### src/rtl/i2c_seq_pkg.sv
// Shared definitions for the I2C register read/write sequencers: state
// encoding, default timer period select and bus-status helpers.
package i2c_seq_pkg;

  localparam int unsigned STATE_W = 4;
  localparam logic [3:0]  TIMER_PARAM_DEFAULT = 4'h1;

  typedef enum logic [STATE_W-1:0] {
    S_IDLE          = 4'd0,
    S_VALIDATE_BUS  = 4'd1,
    S_VALIDATE_WAIT = 4'd2,
    S_ADDR_CMD      = 4'd3,
    S_ADDR_DATA     = 4'd4,
    S_READ_CMD      = 4'd5,
    S_READ_DATA     = 4'd6,
    S_CHECK_FREE    = 4'd7
  } seq_state_e;

  // Bus may be claimed: nobody is driving it and no transfer is in flight.
  function automatic logic bus_valid(input logic busy, input logic active);
    return ~busy & ~active;
  endfunction

  // Bus released after our own transfer.
  function automatic logic bus_free(input logic busy, input logic control);
    return ~busy & ~control;
  endfunction

  function automatic logic is_wait_state(input seq_state_e s);
    return s inside {S_VALIDATE_WAIT, S_ADDR_CMD, S_ADDR_DATA,
                     S_READ_CMD, S_READ_DATA, S_CHECK_FREE};
  endfunction

endpackage

### src/rtl/i2c_read_shift.sv
// Byte shift register with counter: assembles read bytes MSB-first.
module i2c_read_shift #(
  parameter int unsigned NUM_BYTES = 2
) (
  input  logic                   clk,
  input  logic                   reset_n,
  input  logic                   clear,
  input  logic                   load,
  input  logic [7:0]             byte_in,
  output logic [8*NUM_BYTES-1:0] word,
  output logic                   final_byte_c
);

  localparam int unsigned WORD_W = 8 * NUM_BYTES;
  localparam int unsigned CNT_W  = $clog2(NUM_BYTES + 1);

  logic [CNT_W-1:0] count;

  always_ff @(posedge clk or negedge reset_n) begin
    if (!reset_n) begin
      word  <= '0;
      count <= '0;
    end else if (clear) begin
      word  <= '0;
      count <= '0;
    end else if (load) begin
      word  <= WORD_W'({word, byte_in});
      count <= count + 1'b1;
    end
  end

  // High when the next load completes the word.
  assign final_byte_c = (count == CNT_W'(NUM_BYTES - 1));

endmodule

### src/rtl/i2c_read_reg.sv
// Register-read sequencer: address write, repeated-start read of NUM_BYTES.
// Timer handshake and timeouts exist only with I2C_READ_REG_TIMEOUT_EN.
module i2c_read_reg
  import i2c_seq_pkg::*;
#(
  parameter int unsigned NUM_BYTES   = 2,
  parameter logic [3:0]  TIMER_PARAM = TIMER_PARAM_DEFAULT
) (
  input  logic                   clk,
  input  logic                   reset_n,
  input  logic [6:0]             dev_address,
  input  logic [7:0]             reg_address,
  input  logic                   start,
  output logic                   done,
  output logic [8*NUM_BYTES-1:0] data_out,
  output logic                   message_failure,
  input  logic                   timer_exp,
  output logic                   timer_start,
  output logic                   timer_reset,
  output logic [3:0]             timer_param,
  input  logic                   i2c_cmd_ready,
  input  logic                   i2c_data_out_ready,
  input  logic [7:0]             i2c_data_in,
  input  logic                   i2c_data_in_valid,
  input  logic                   i2c_data_in_last,
  input  logic                   i2c_bus_busy,
  input  logic                   i2c_bus_control,
  input  logic                   i2c_bus_active,
  input  logic                   i2c_missed_ack,
  output logic [6:0]             i2c_dev_address,
  output logic [7:0]             i2c_data_out,
  output logic                   i2c_cmd_start,
  output logic                   i2c_cmd_read,
  output logic                   i2c_cmd_write,
  output logic                   i2c_cmd_stop,
  output logic                   i2c_cmd_valid,
  output logic                   i2c_data_out_valid,
  output logic                   i2c_data_out_last,
  output logic                   i2c_data_in_ready,
  output logic [3:0]             state_out
);

  localparam int unsigned WORD_W = 8 * NUM_BYTES;

  seq_state_e        state_q, state_d;
  logic              done_d, fail_d;
  logic              shift_clear, shift_load, final_byte_c;
  logic              timeout_c, bus_valid_c, bus_free_c;
  logic [WORD_W-1:0] shadow_word;
  logic [7:0]        reg_addr_q;

  assign bus_valid_c = bus_valid(i2c_bus_busy, i2c_bus_active);
  assign bus_free_c  = bus_free(i2c_bus_busy, i2c_bus_control);
  assign state_out   = state_q;

`ifdef I2C_READ_REG_TIMEOUT_EN
  logic arm_c;
  assign arm_c     = is_wait_state(state_d) && (state_d != state_q);
  // An expiry seen while re-arming belongs to the previous period.
  assign timeout_c = timer_exp & ~timer_start;

  always_ff @(posedge clk or negedge reset_n) begin
    if (!reset_n) begin
      timer_start <= 1'b0;
      timer_reset <= 1'b0;
      timer_param <= TIMER_PARAM;
    end else begin
      timer_start <= arm_c;
      timer_reset <= arm_c;
      timer_param <= TIMER_PARAM;
    end
  end
`else
  logic unused_timer_exp;
  assign unused_timer_exp = timer_exp;
  assign timeout_c        = 1'b0;
  assign timer_start      = 1'b0;
  assign timer_reset      = 1'b0;
  assign timer_param      = 4'h0;
`endif

  i2c_read_shift #(.NUM_BYTES(NUM_BYTES)) u_shift (
    .clk          (clk),
    .reset_n      (reset_n),
    .clear        (shift_clear),
    .load         (shift_load),
    .byte_in      (i2c_data_in),
    .word         (shadow_word),
    .final_byte_c (final_byte_c)
  );

  // Next-state and pulse decode.
  always_comb begin
    state_d     = state_q;
    done_d      = 1'b0;
    fail_d      = 1'b0;
    shift_clear = 1'b0;
    shift_load  = 1'b0;
    unique case (state_q)
      S_IDLE: begin
        if (start) begin
          state_d     = S_VALIDATE_BUS;
          shift_clear = 1'b1;
        end
      end
      S_VALIDATE_BUS: state_d = bus_valid_c ? S_ADDR_CMD : S_VALIDATE_WAIT;
      S_VALIDATE_WAIT: begin
        if (bus_valid_c)    state_d = S_ADDR_CMD;
        else if (timeout_c) begin state_d = S_IDLE; fail_d = 1'b1; end
      end
      S_ADDR_CMD: begin
        if (i2c_cmd_ready)  state_d = S_ADDR_DATA;
        else if (timeout_c) begin state_d = S_IDLE; fail_d = 1'b1; end
      end
      S_ADDR_DATA: begin
        if (i2c_data_out_ready) state_d = S_READ_CMD;
        else if (timeout_c)     begin state_d = S_IDLE; fail_d = 1'b1; end
      end
      S_READ_CMD: begin
        if (i2c_cmd_ready)  state_d = S_READ_DATA;
        else if (timeout_c) begin state_d = S_IDLE; fail_d = 1'b1; end
      end
      S_READ_DATA: begin
        if (i2c_data_in_valid) begin
          shift_load = 1'b1;
          if (final_byte_c)          state_d = S_CHECK_FREE;
          else if (i2c_data_in_last) begin state_d = S_IDLE; fail_d = 1'b1; end
        end else if (timeout_c) begin
          state_d = S_IDLE;
          fail_d  = 1'b1;
        end
      end
      S_CHECK_FREE: begin
        if (bus_free_c)     begin state_d = S_IDLE; done_d = 1'b1; end
        else if (timeout_c) begin state_d = S_IDLE; fail_d = 1'b1; end
      end
      default: state_d = S_IDLE;
    endcase
    // Missed ACK aborts from anywhere outside idle.
    if (state_q != S_IDLE && i2c_missed_ack) begin
      state_d    = S_IDLE;
      fail_d     = 1'b1;
      done_d     = 1'b0;
      shift_load = 1'b0;
    end
  end

  // State and registered bus outputs, decoded from the next state.
  always_ff @(posedge clk or negedge reset_n) begin
    if (!reset_n) begin
      state_q            <= S_IDLE;
      done               <= 1'b0;
      message_failure    <= 1'b0;
      data_out           <= '0;
      reg_addr_q         <= '0;
      i2c_dev_address    <= '0;
      i2c_data_out       <= '0;
      i2c_cmd_start      <= 1'b0;
      i2c_cmd_read       <= 1'b0;
      i2c_cmd_write      <= 1'b0;
      i2c_cmd_stop       <= 1'b0;
      i2c_cmd_valid      <= 1'b0;
      i2c_data_out_valid <= 1'b0;
      i2c_data_out_last  <= 1'b0;
      i2c_data_in_ready  <= 1'b0;
    end else begin
      state_q            <= state_d;
      done               <= done_d;
      message_failure    <= fail_d;
      if (done_d) data_out <= shadow_word;
      if (state_q == S_IDLE && start) begin
        i2c_dev_address <= dev_address;
        reg_addr_q      <= reg_address;
      end
      i2c_cmd_valid      <= (state_d == S_ADDR_CMD) || (state_d == S_READ_CMD);
      i2c_cmd_start      <= (state_d == S_ADDR_CMD) || (state_d == S_READ_CMD);
      i2c_cmd_write      <= (state_d == S_ADDR_CMD);
      i2c_cmd_read       <= (state_d == S_READ_CMD);
      i2c_cmd_stop       <= (state_d == S_READ_CMD);
      i2c_data_out_valid <= (state_d == S_ADDR_DATA);
      i2c_data_out_last  <= (state_d == S_ADDR_DATA);
      i2c_data_out       <= (state_d == S_ADDR_DATA) ? reg_addr_q : 8'h00;
      i2c_data_in_ready  <= (state_d == S_READ_DATA);
    end
  end

endmodule

### config.mk
export PLATFORM = asap7
export DESIGN_NAME = i2c_read_reg
export DESIGN_NICKNAME = d
export VERILOG_FILES = /design/src/rtl/i2c_seq_pkg.sv /design/src/rtl/i2c_read_shift.sv /design/src/rtl/i2c_read_reg.sv
export SDC_FILE = /design/constraint.sdc
export NUM_CORES = 1
export LEC_CHECK = 0
export BUFFER_PORTS_ARGS = -buffer_cell BUFx3_ASAP7_75t_R
export CORE_MARGIN = 1
export CORE_UTILIZATION = 50
export CORNER = WC
export DETAILED_ROUTE_END_ITERATION = 8
export PLACE_DENSITY = 0.76
export SLEW_MARGIN = 40
export SYNTH_ARGS = -nofsm -noshare
export SYNTH_HDL_FRONTEND = slang
export SYNTH_HIERARCHICAL = 1
export SYNTH_MINIMUM_KEEP_SIZE = 0
export SYNTH_SLANG_ARGS = --single-unit
### constraint.sdc
# times in ps, capacitances in fF
create_clock -name clk -period 610 [get_ports clk]
set_input_delay 91.5 -clock clk [delete_from_list [all_inputs] [get_ports clk]]
set_output_delay 91.5 -clock clk [all_outputs]
set_load 0.5 [all_outputs]
* After elaboration in Yosys (flattened, before gate mapping)
Index checks and enable logic that the tools add are counted.
Storage, ports and cells: ROM bits 0, memories 0, memory bits (writable) 0, flip-flop bits (word level) 68, input bits 35, latch bits 0
Operators by class: equality and inequality tests 12, bitwise logic cells 5, multipliers 0, shift operators 0, add/sub/neg operators 1, divide/modulo/power cells 0, reductions and logical operators 6, order comparisons 0, muxes and demuxes 30
Operator list (number):
- 2-to-1 mux 4 bit | 10
- 2-to-1 mux 16 bit | 2
- one-hot mux 4 bit (8 select lines) | 1
- == test 4 x 3 -> 1 bit, second input constant | 7
- 2-to-1 mux 1 bit | 14
- == test 4 x 2 -> 1 bit, second input constant | 3
- 2-to-1 mux 8 bit | 1
- == test 4 x 1 -> 1 bit, second input constant | 1
- zero test 4 bit | 1
- 2-to-1 mux 2 bit | 2
- nonzero test 4 bit | 1
- inverter 1 bit | 3
- adder 2 x 1 -> 2 bit, second input constant | 1
- AND 1 bit | 2
- == test 2 x 1 -> 1 bit, second input constant | 1
- logical AND 1 bit | 2
- nonzero test 2 bit | 1
- logical OR 1 bit | 1

* Logic depth before layout (Yosys ltp)
Gate-level depths: netlist of run 1.
depth in word-level cells 7, depth in mapped cells 9

* Cells and area by module
The synthesis of run 1 kept the hierarchy.
By module, submodules not included:
- i2c_read_reg | cells each 239, instances 1, area each 33.928 um^2
- i2c_read_shift | cells each 96, instances 1, area each 14.493 um^2

* Worst setup path after synthesis of run 1
OpenSTA, ideal clock, no wires.
kind reg-to-reg, start register state_q[1] (netlist: state_out[1]), end register u_shift.count[1], path slack 191.6 ps, buffers on the path 3, cell stages (with the launch flop) 10, data arrival time 383.4 ps, cell sequence DFFASRHQNx1 BUFx6f NOR2x1 AND3x1 AND2x2 BUFx12f INVx11 BUFx12f OAI21x1 AND3x2
On the way: word-level cells in the longest chain between the ends 4, elaborated cells between the ends (all ways) 9, those cells by class eq/ne: 1; mux: 4; reduce/logical: 4
RTL lines:
- from (decl) | line i2c_read_reg.sv:45 | seq_state_e state_q, state_d;
- from (signal assigned) | line i2c_read_reg.sv:167 | state_q <= state_d;
- == test 4 x 3 -> 1 bit / nonzero test 4 bit (equally long branches) | line i2c_read_reg.sv:99, i2c_read_reg.sv:140
- 2-to-1 mux 1 bit / logical AND 1 bit (equally long branches) | line i2c_read_reg.sv:99, i2c_read_reg.sv:140
- 2-to-1 mux 1 bit (*) | line i2c_read_reg.sv:140 | if (state_q != S_IDLE && i2c_missed_ack) begin
- via shift_load | line i2c_read_reg.sv:47 | logic shift_clear, shift_load, final_byte_c;
- nonzero test 2 bit (no line) (*)
- to (signal assigned) | line i2c_read_shift.sv:28 | count <= count + 1'b1;
- to (decl) | line i2c_read_shift.sv:17 | logic [CNT_W-1:0] count;
The timed path passes the listed nets; every way through them passes the cells marked *. A chain may end at the register's enable or synchronous reset.

* Final worst setup path of run 1
start register state_q[2] (netlist: state_out[2]), end register u_shift.count[1]
The elaborated chain is that of the path after synthesis.

==> results.toml, run 1 <==
[outcome]
run_status = "finished, final reports clean"

[die]
ioPinCount = 86
dieArea_um2 = 140
die_w_um = 11.8
core_area_um2 = 95.0
initial_core_util_pct = 51.0
dieHeight_um = 11.8
num_rows = 36

[placement]
placed_cell_area_um2 = 55.9
port_buffers = 77
gp_congestion = 0.532
dp_hpwl_um = 591

[global_routing]
grt_start_max_net_pins = 55
grt_pass1_vias = 3048
grt_pass1_wl_um = 1320
grt_use_total_pct = 7.31
overflow = 0

[timing]
tns_ps = 0
period_needed_ps = 488
period_share_pct = 80.1
max_freq_mhz = 2050
clock_skew_ps = 9.99
rsz0062_at_grt = "false"
finalHoldViolations = 0
setup_viol = 0
worstMarginPinSlew_ps = 164
worst_slew_margin_rel_pct = 48.7
slew_violations = 0

[setup_path]
reg2reg_depth = 6
worstPathMaxFanout = 18
crit_arrival_ps = 558
reg2reg_from = "state_out[2]"
crit_type = "reg -> reg"
critPathTopFamily = "simple AND/OR/NAND/NOR gates"
crit_slowest_cell = "DFFASRHQNx1"
crit_required_ps = 680
worstReg2RegEnd = "u_shift/count[1]"
path_cells = "NOR2x1, AND3x1, AND2x2, INVx11, OAI21x1, AND3x2"
start_kind = "flip-flop"
startpoint = "state_out[2]"
reg2reg_slack_ps = 122
path_buf_inv = 1
worstSetupEndpointType = "flip-flop"
critPathMaxStageDelay_ps = 137

[finish]
n_fill_cell = 505
fin_nets = 495
final_common_cell = "BUFx3"
multi_input_area_um2 = 14.7
fin_area_um2 = 57.9
layout_common_cells = "BUFx3, INVx1, DFFASRHQNx1, TIEHIx1, AO21x1"
seq_area_um2 = 25.4
drive_above_1_share_pct = 31.2
fin_util_pct = 60.9
diodes = 0
syn_to_final_growth_pct = 19.5

[power_and_ir_drop]
power_density_mw_per_mm2 = 5820
vdd_drop_max_mv = 1.83
p_leak_nw = 609

[clock_tree]
cts_buffers = 9
cts_num_sinks = 67
cts_root_buf = "BUFx2"
clk-insertion-delay-late_ps = 96
cts_max_level = 3
clk_pin_slew_ps = 61
post-cts-setup-buffers = 0
cts.path.max_buffers = 2
cts_tree = "built"

[hold_path]
hp-class = "in -> async"

[route]
initialDrtViolationCount = 77
drt_first_pass_iters = 4
num_vias = 3088
drt-total-wl_um = 789
ant_nets = 0
vias_per_cell = 5.75
wire_per_inst_um = 1.47
drc = 0

[synth]
yosysTopAreaCell = "DFFASRHQNx1"
avgSynthCellArea_um2 = 0.145
synth_area_leaders = "DFFASRHQNx1, INVx1, AO21x1, NOR2x1, OA211x2"
yosysSeqAreaShare_pct = 52.5
synth_top_area_share_pct = 52.5
netlist_instances = 335
syn_area_um2 = 48.4
ys_ff_latch = 67
ys_types = 33
ys_warn_count = 33

[flow_run]
maxCapViolCount = 0
==> layout make-up <==
type                       count  area share (%)
timing repair buffer          84            13.1
tap                           72            3.63
clock buffer                   9            1.13
tie                           74            5.59
clock inverter                 7            1.44
sequential                    67            43.9
inverter                      72            5.79
multi-input combinational    152            25.4
==> flip-flops by register name (all words and copies together) (netlist names) <==
| name | cells |
|---|---|
| i2c_data_out_last | 1 |
| u_shift/count | 2 |
| done | 1 |
| i2c_cmd_stop | 1 |
| message_failure | 1 |
| u_shift/word | 16 |
| i2c_data_out | 8 |
| state_out | 3 |
| i2c_cmd_write | 1 |
| data_out | 16 |
| i2c_cmd_valid | 1 |
| reg_addr_q | 8 |
| i2c_dev_address | 7 |
| i2c_data_in_ready | 1 |
==> timing repair <==
| item | in CTS | in global routing |
|---|---|---|
| hold buffers | 0 | 1 |
| hold endpoints to repair | 0 | 21 |
| resized for setup | 0 | 0 |
==> how the worst max path moves through the flow <==
stage	endpoint	slack, ps	cells past startpoint
after floorplan	u_shift/count[1]	192	9
after global routing	u_shift/count[1]	107	6
after CTS	u_shift/count[1]	124	6
final	u_shift/count[1]	122	6
after detailed placement	u_shift/count[1]	134	6
after global placement	u_shift/count[1]	142	6
==> logic make-up (layout without fill, tap and decap cells) <==
| logic type | after synthesis | after routing | synth area share, % |
|---|---|---|---|
| XOR/XNOR | 2 | 2 | 0.693 |
| other | 3 | 74 | 0.271 |
| AND/OR/NAND/NOR | 92 | 92 | 17.7 |
| AO/OA/AOI/OAI | 58 | 58 | 12.0 |
| flip-flops | 67 | 67 | 52.5 |
| buffers and inverters | 113 | 172 | 16.9 |
==> stage by stage <==
stage,std cells,hold slack (ps),setup slack (ps),power [mW]
3_3_place_gp,518,93.3,142,0.281
6_report,537,13.0,122,0.337
3_5_place_dp,518,94.6,134,0.283
4_1_cts,534,20.1,124,0.338
2_1_floorplan,406,63.3,192,0.258
5_1_grt,537,4.56,107,0.352
==> cell usage after synthesis <==
cell / count
DFFASRHQNx1: 67
INVx1: 67
AO21x1: 32
NOR2x1: 25
AND3x1: 19
NAND2x1: 19
BUFx2: 18
OA211x2: 16
BUFx6f: 10
AND2x2: 7
AND3x2: 7
BUFx3: 7
BUFx12f: 5
AOI21x1: 4
INVx2: 4
OR4x1: 4
AND4x1: 3
OA21x2: 3
OR2x2: 2
OR3x1: 2
TIEHIx1: 2
AND2x4: 1
AND3x4: 1
AO22x1: 1
BUFx4f: 1
INVx11: 1
NAND2x2: 1
NAND3x1: 1
OA33x2: 1
OAI21x1: 1
TIELOx1: 1
XNOR2x1: 1
XNOR2x2: 1
==> report_power, final <==
group | switching, mW | leakage [nW] | internal (mW)
sequential | 0.0143 | 151 | 0.123
clock | 0.0396 | 18.5 | 0.0169
combinational | 0.0697 | 440 | 0.0731
total | 0.124 | 609 | 0.213
==> worst reg2reg max path: cells and delay by family, from the launching register on <==
kind,cells,stage delay [ps]
simple gates,4,253
flops,1,137
buf+inv,1,49
compound gates,1,25
==> routing by layer <==
layer | vias to the layer above | wire (µm) | track usage (%)
M1 | 1188 | - | -
M2 | 1675 | 277 | 15.1
M3 | 175 | 382 | 14.3
M4 | 50 | 87 | 3.46
M5 | 0 | 41 | 3.34
M6 | 0 | 0 | 0
M7 | - | 0 | 0
(Power assumes the default switching activity.)
==> inputs of run 2 (changes only) <==
--- a/config.mk
+++ b/config.mk
@@ -10,7 +10,7 @@
 export CORE_UTILIZATION = 50
 export CORNER = WC
 export DETAILED_ROUTE_END_ITERATION = 8
-export PLACE_DENSITY = 0.76
+export PLACE_DENSITY = 0.78
 export SLEW_MARGIN = 40
 export SYNTH_ARGS = -nofsm -noshare
 export SYNTH_HDL_FRONTEND = slang
==> constraint.sdc (replaced) <==
# times in ps, capacitances in fF
create_clock -name clk -period 400 [get_ports clk]
set_input_delay 60 -clock clk [delete_from_list [all_inputs] [get_ports clk]]
set_output_delay 60 -clock clk [all_outputs]
set_load 0.5 [all_outputs]
==> results.toml, run 2 (synthesized netlist as in run 1, its figures left out) <==
[placement]
placed_cell_area_um2 = 57.3
gp_congestion = 0.534
numPlacedInstances = 530
dp_slack_ps = 5.55
port_buffers = 77
dp_hpwl_um = 593

[route]
vias_per_cell = 5.59
wire_per_inst_um = 1.42
drc = 0
drt-total-wl_um = 813
num_vias = 3196
initialDrtViolationCount = 63
ant_nets = 0
drt_first_pass_iters = 4

[timing]
setup_viol = 0
finalHoldViolations = 0
worstMarginPinSlew_ps = 122
clock_skew_ps = 9.76
max_freq_mhz = 2540
period_share_pct = 98.3
worst_slew_margin_rel_pct = 61.7
finalWorstSetupSlack_ps = 6.88
slew_violations = 0
period_needed_ps = 393

[finish]
drive_above_1_share_pct = 36.6
fin_util_pct = 64.1
final_cell_count_no_fill = 572
layout_common_cells = "BUFx3, DFFASRHQNx1, TIEHIx1"
fin_area_um2 = 60.9
syn_to_final_growth_pct = 25.7
top_regs = "data_out (16), u_shift/word (16)"
diodes = 0
fin_nets = 530
final_common_cell = "BUFx3"

[power_and_ir_drop]
p_leak_nw = 672
finalPower_mw = 0.546
vdd_drop_max_mv = 3.38
power_density_mw_per_mm2 = 8970

[setup_path]
worstPathMaxFanout = 14
worstSetupEndpointType = "flip-flop"
reg2reg_depth = 6
crit_required_ps = 468
crit_arrival_ps = 461
startpoint = "state_out[0]"
crit_type = "reg -> reg"
start_kind = "flip-flop"
reg2reg_slack_ps = 7
worstReg2RegEnd = "i2c_data_out[3]"
reg2reg_from = "state_out[0]"

[die]
ioPinCount = 86
dieArea_um2 = 140
initial_core_util_pct = 51.0
die_w_um = 11.8
dieHeight_um = 11.8
core_area_um2 = 95.0
num_rows = 36

[flow_run]
maxCapViolCount = 0

[clock_tree]
cts_buffers = 9
cts.path.max_buffers = 2
cts_root_buf = "BUFx2"
cts_max_level = 3
cts_tree = "built"
clk-insertion-delay-late_ps = 97
cts_num_sinks = 67
clk_pin_slew_ps = 52

[hold_path]
min_to = "reg_addr_q[0]"
hp-start = "reg_address[0]"
hp-class = "in -> reg"
holdPathStages = 3

[global_routing]
grt_use_total_pct = 7.53
grt_pass1_vias = 3157
grt_pass1_wl_um = 1350
grt_start_max_net_pins = 34
overflow = 0

[outcome]
run_status = "finished, final reports clean"
## run 2: cell count changes in the layout (fill, tap and decap cells not counted), moves of 2 or more
cell,change
BUFx10,+2
BUFx2,+31
BUFx3,+2
BUFx6f,+4
## run 2: worst max-delay path by stage
stage                                   to  slack (ps)  depth (start not counted)
after global placement     i2c_data_out[6]          10                          6
after global routing       i2c_data_out[5]        -0.3                          6
after detailed placement   i2c_data_out[5]           6                          6
after CTS                 u_shift/word[14]           2                          7
after floorplan           u_shift/count[1]          -8                          9
final                      i2c_data_out[3]           7                          6
## run 2: repair_timing
action / CTS / global route
gates resized for setup: 0 / 6
endpoints found under the hold margin: 46 / 7
setup buffers: 2 / 0
endpoints found under the setup margin: 4 / 17
hold buffers: 17 / 7
## run 2: metal layers
| metal | wire length, µm | global-route usage [%] | up-vias |
|---|---|---|---|
| M6 | 0 | 0 | 0 |
| M7 | 0 | 0 | - |
| M1 | - | - | 1259 |
| M4 | 100 | 3.87 | 57 |
| M3 | 383 | 14.6 | 209 |
| M2 | 278 | 15.1 | 1671 |
| M5 | 50 | 3.86 | 0 |
## run 2: cell type report
type | instances | area (µm²)
clock buffers | 11 | 1.06
clock inverters | 5 | 0.408
fillers | 528 | 34.1
inverters | 72 | 3.37
multi-input cells | 152 | 15.0
flip-flops and latches | 67 | 25.4
well taps | 72 | 2.10
tie cells | 74 | 3.24
repair buffers | 119 | 10.2
## run 2: power breakdown
part / internal [mW] / switching [mW]
sequential: 0.187 / 0.0192
clock: 0.0390 / 0.0568
combinational: 0.128 / 0.115
total: 0.354 / 0.191
## run 2: per-stage QoR
step / hold WS [ps] / TNS, ps
2_1_floorplan: 31.8 / -40.4
3_3_place_gp: 90.6 / 0
3_5_place_dp: 90.0 / 0
4_1_cts: 0.111 / 0
5_1_grt: 1.52 / -0.327
6_report: 11.4 / 0
## run 2: worst max-delay path, cell delays in order (launching register included)
cell	delay [ps]
DFFASRHQNx1	102
BUFx6f	42
AND3x4	51
NAND2x2	23
AND4x1	50
AND2x6	49
AND3x2	46
==> inputs of run 3 (changes only) <==
--- a/config.mk
+++ b/config.mk
@@ -10,6 +10,7 @@
 export CORE_UTILIZATION = 50
 export CORNER = WC
 export DETAILED_ROUTE_END_ITERATION = 8
+export MAX_ROUTING_LAYER = M5
 export PLACE_DENSITY = 0.78
 export SLEW_MARGIN = 40
 export SYNTH_ARGS = -nofsm -noshare
@@ -17,3 +18,4 @@
 export SYNTH_HIERARCHICAL = 1
 export SYNTH_MINIMUM_KEEP_SIZE = 0
 export SYNTH_SLANG_ARGS = --single-unit
+export TNS_END_PERCENT = 50
==> results.toml, run 3 (synthesized netlist as in run 1, its figures left out) <==
[finish]
diodes = 0
fin_area_um2 = 61.1
top_regs = "data_out (16), u_shift/word (16)"
drive_above_1_share_pct = 37.5
layout_common_cells = "BUFx3, DFFASRHQNx1, TIEHIx1"
fin_nets = 537
syn_to_final_growth_pct = 26.3
final_common_cell = "BUFx3"
fin_util_pct = 64.4

[clock_tree]
cts.path.max_buffers = 2
clk_pin_slew_ps = 58
clk-insertion-delay-late_ps = 97
cts_tree = "built"
cts_root_buf = "BUFx2"
cts_max_level = 3
cts_buffers = 9
cts_num_sinks = 67

[timing]
slew_violations = 0
worstMarginPinSlew_ps = 159
period_share_pct = 96.9
hold_slack_ps = 12.3
clock_skew_ps = 9.38
setup_viol = 0
worst_slew_margin_rel_pct = 50.4
max_freq_mhz = 2580
period_needed_ps = 388
finalHoldViolations = 0

[power_and_ir_drop]
p_leak_nw = 672
vdd_drop_max_mv = 3.16
power_density_mw_per_mm2 = 8930

[placement]
gp_congestion = 0.566
dp_hpwl_um = 603
port_buffers = 77
placed_cell_area_um2 = 57.3

[setup_path]
start_kind = "flip-flop"
crit_required_ps = 469
crit_type = "reg -> reg"
reg2reg_from = "state_out[1]"
startpoint = "state_out[1]"
crit_arrival_ps = 457
worstSetupEndpointType = "flip-flop"
path_cells = "BUFx6f, AND3x4, NAND2x2, AND4x2, AND2x6, AND3x2"
path_buf_inv = 1
worstPathMaxFanout = 8
crit_slowest_cell = "DFFASRHQNx1"
critPathMaxStageDelay_ps = 106
critPathTopFamily = "simple AND/OR/NAND/NOR gates"

[die]
initial_core_util_pct = 51.0
die_w_um = 11.8
ioPinCount = 86
dieHeight_um = 11.8
dieArea_um2 = 140
num_rows = 36
core_area_um2 = 95.0

[route]
wire_per_inst_um = 1.43
ant_nets = 0
vias_per_cell = 5.59
num_vias = 3239
drt-total-wl_um = 830
initialDrtViolationCount = 120
drc = 0
drt_first_pass_iters = 4

[outcome]
run_status = "finished, final reports clean"

[hold_path]
hp-start = "i2c_missed_ack"
hp-class = "in -> reg"

[global_routing]
grt_use_total_pct = 9.87
grt_start_max_net_pins = 35
overflow = 0
grt_pass1_wl_um = 1360
grt_pass1_vias = 3142

[flow_run]
maxCapViolCount = 0
run 3: cell types whose count changed in the layout (fill, tap and decap cells not counted), sizes merged:
cell	delta
BUF	+4
INV	+2
AND2	+1
run 3: final cells by class:
class	instances	area, µm²
clock inverter	7	0.642
tie	74	3.24
timing repair buffer	125	10.6
clock buffer	9	0.656
tap	72	2.10
fill	494	33.9
inverter	72	3.37
sequential	67	25.4
multi-input combinational	153	15.1
run 3: what timing repair did:
action                                  4_1_cts  5_1_grt
hold buffers                                 24        2
endpoints found under the setup margin        4       11
pin swaps                                     0        3
gates resized for setup                       0        3
cloned                                        0        1
setup buffers                                 1        4
endpoints found under the hold margin        58        2
run 3: stage by stage:
| step | TNS [ps] | worst slack, ps | power [mW] | cells |
|---|---|---|---|---|
| 2_1_floorplan | -40.7 | -7.55 | 0.396 | 406 |
| 3_3_place_gp | 0 | 10.3 | 0.443 | 531 |
| 6_report | 0 | 12.2 | 0.546 | 579 |
| 4_1_cts | 0 | 0.711 | 0.536 | 572 |
| 5_1_grt | -0.109 | -0.109 | 0.570 | 579 |
| 3_5_place_dp | 0 | 5.58 | 0.447 | 531 |
run 3: power breakdown:
| group | switching (mW) | internal [mW] |
|---|---|---|
| clock | 0.0615 | 0.0260 |
| sequential | 0.0196 | 0.187 |
| combinational | 0.117 | 0.134 |
run 3: tightest hold or removal path: stages:
cell and delay, ps:
BUFx3 17, INVx1 23, OA21x2 41
run 3: path summary, 6_finish.rpt:
check / depth (start not counted) / slack [ps] / endpoint
setup / recovery: 6 / 12 / i2c_data_out[4]
hold / removal: 3 / 12 / state_out[2]
setup reg to reg: 6 / 12 / i2c_data_out[4]
hold reg to reg: 2 / 88 / i2c_data_out[7]
max in group asynchronous: 4 / 245 / message_failure
min in group asynchronous: 3 / 13 / data_out[7]
run 3: metal layers:
metal | track usage [%] | vias up | wire length [µm] | share of wire [%]
M3 | 14.6 | 217 | 402 | 48
M4 | 3.55 | 52 | 92 | 11
M2 | 15.5 | 1696 | 286 | 34
M7 | - | - | 0 | 0
M6 | - | 0 | 0 | 0
M1 | - | 1274 | - | -
M5 | 3.83 | 0 | 49 | 5.9
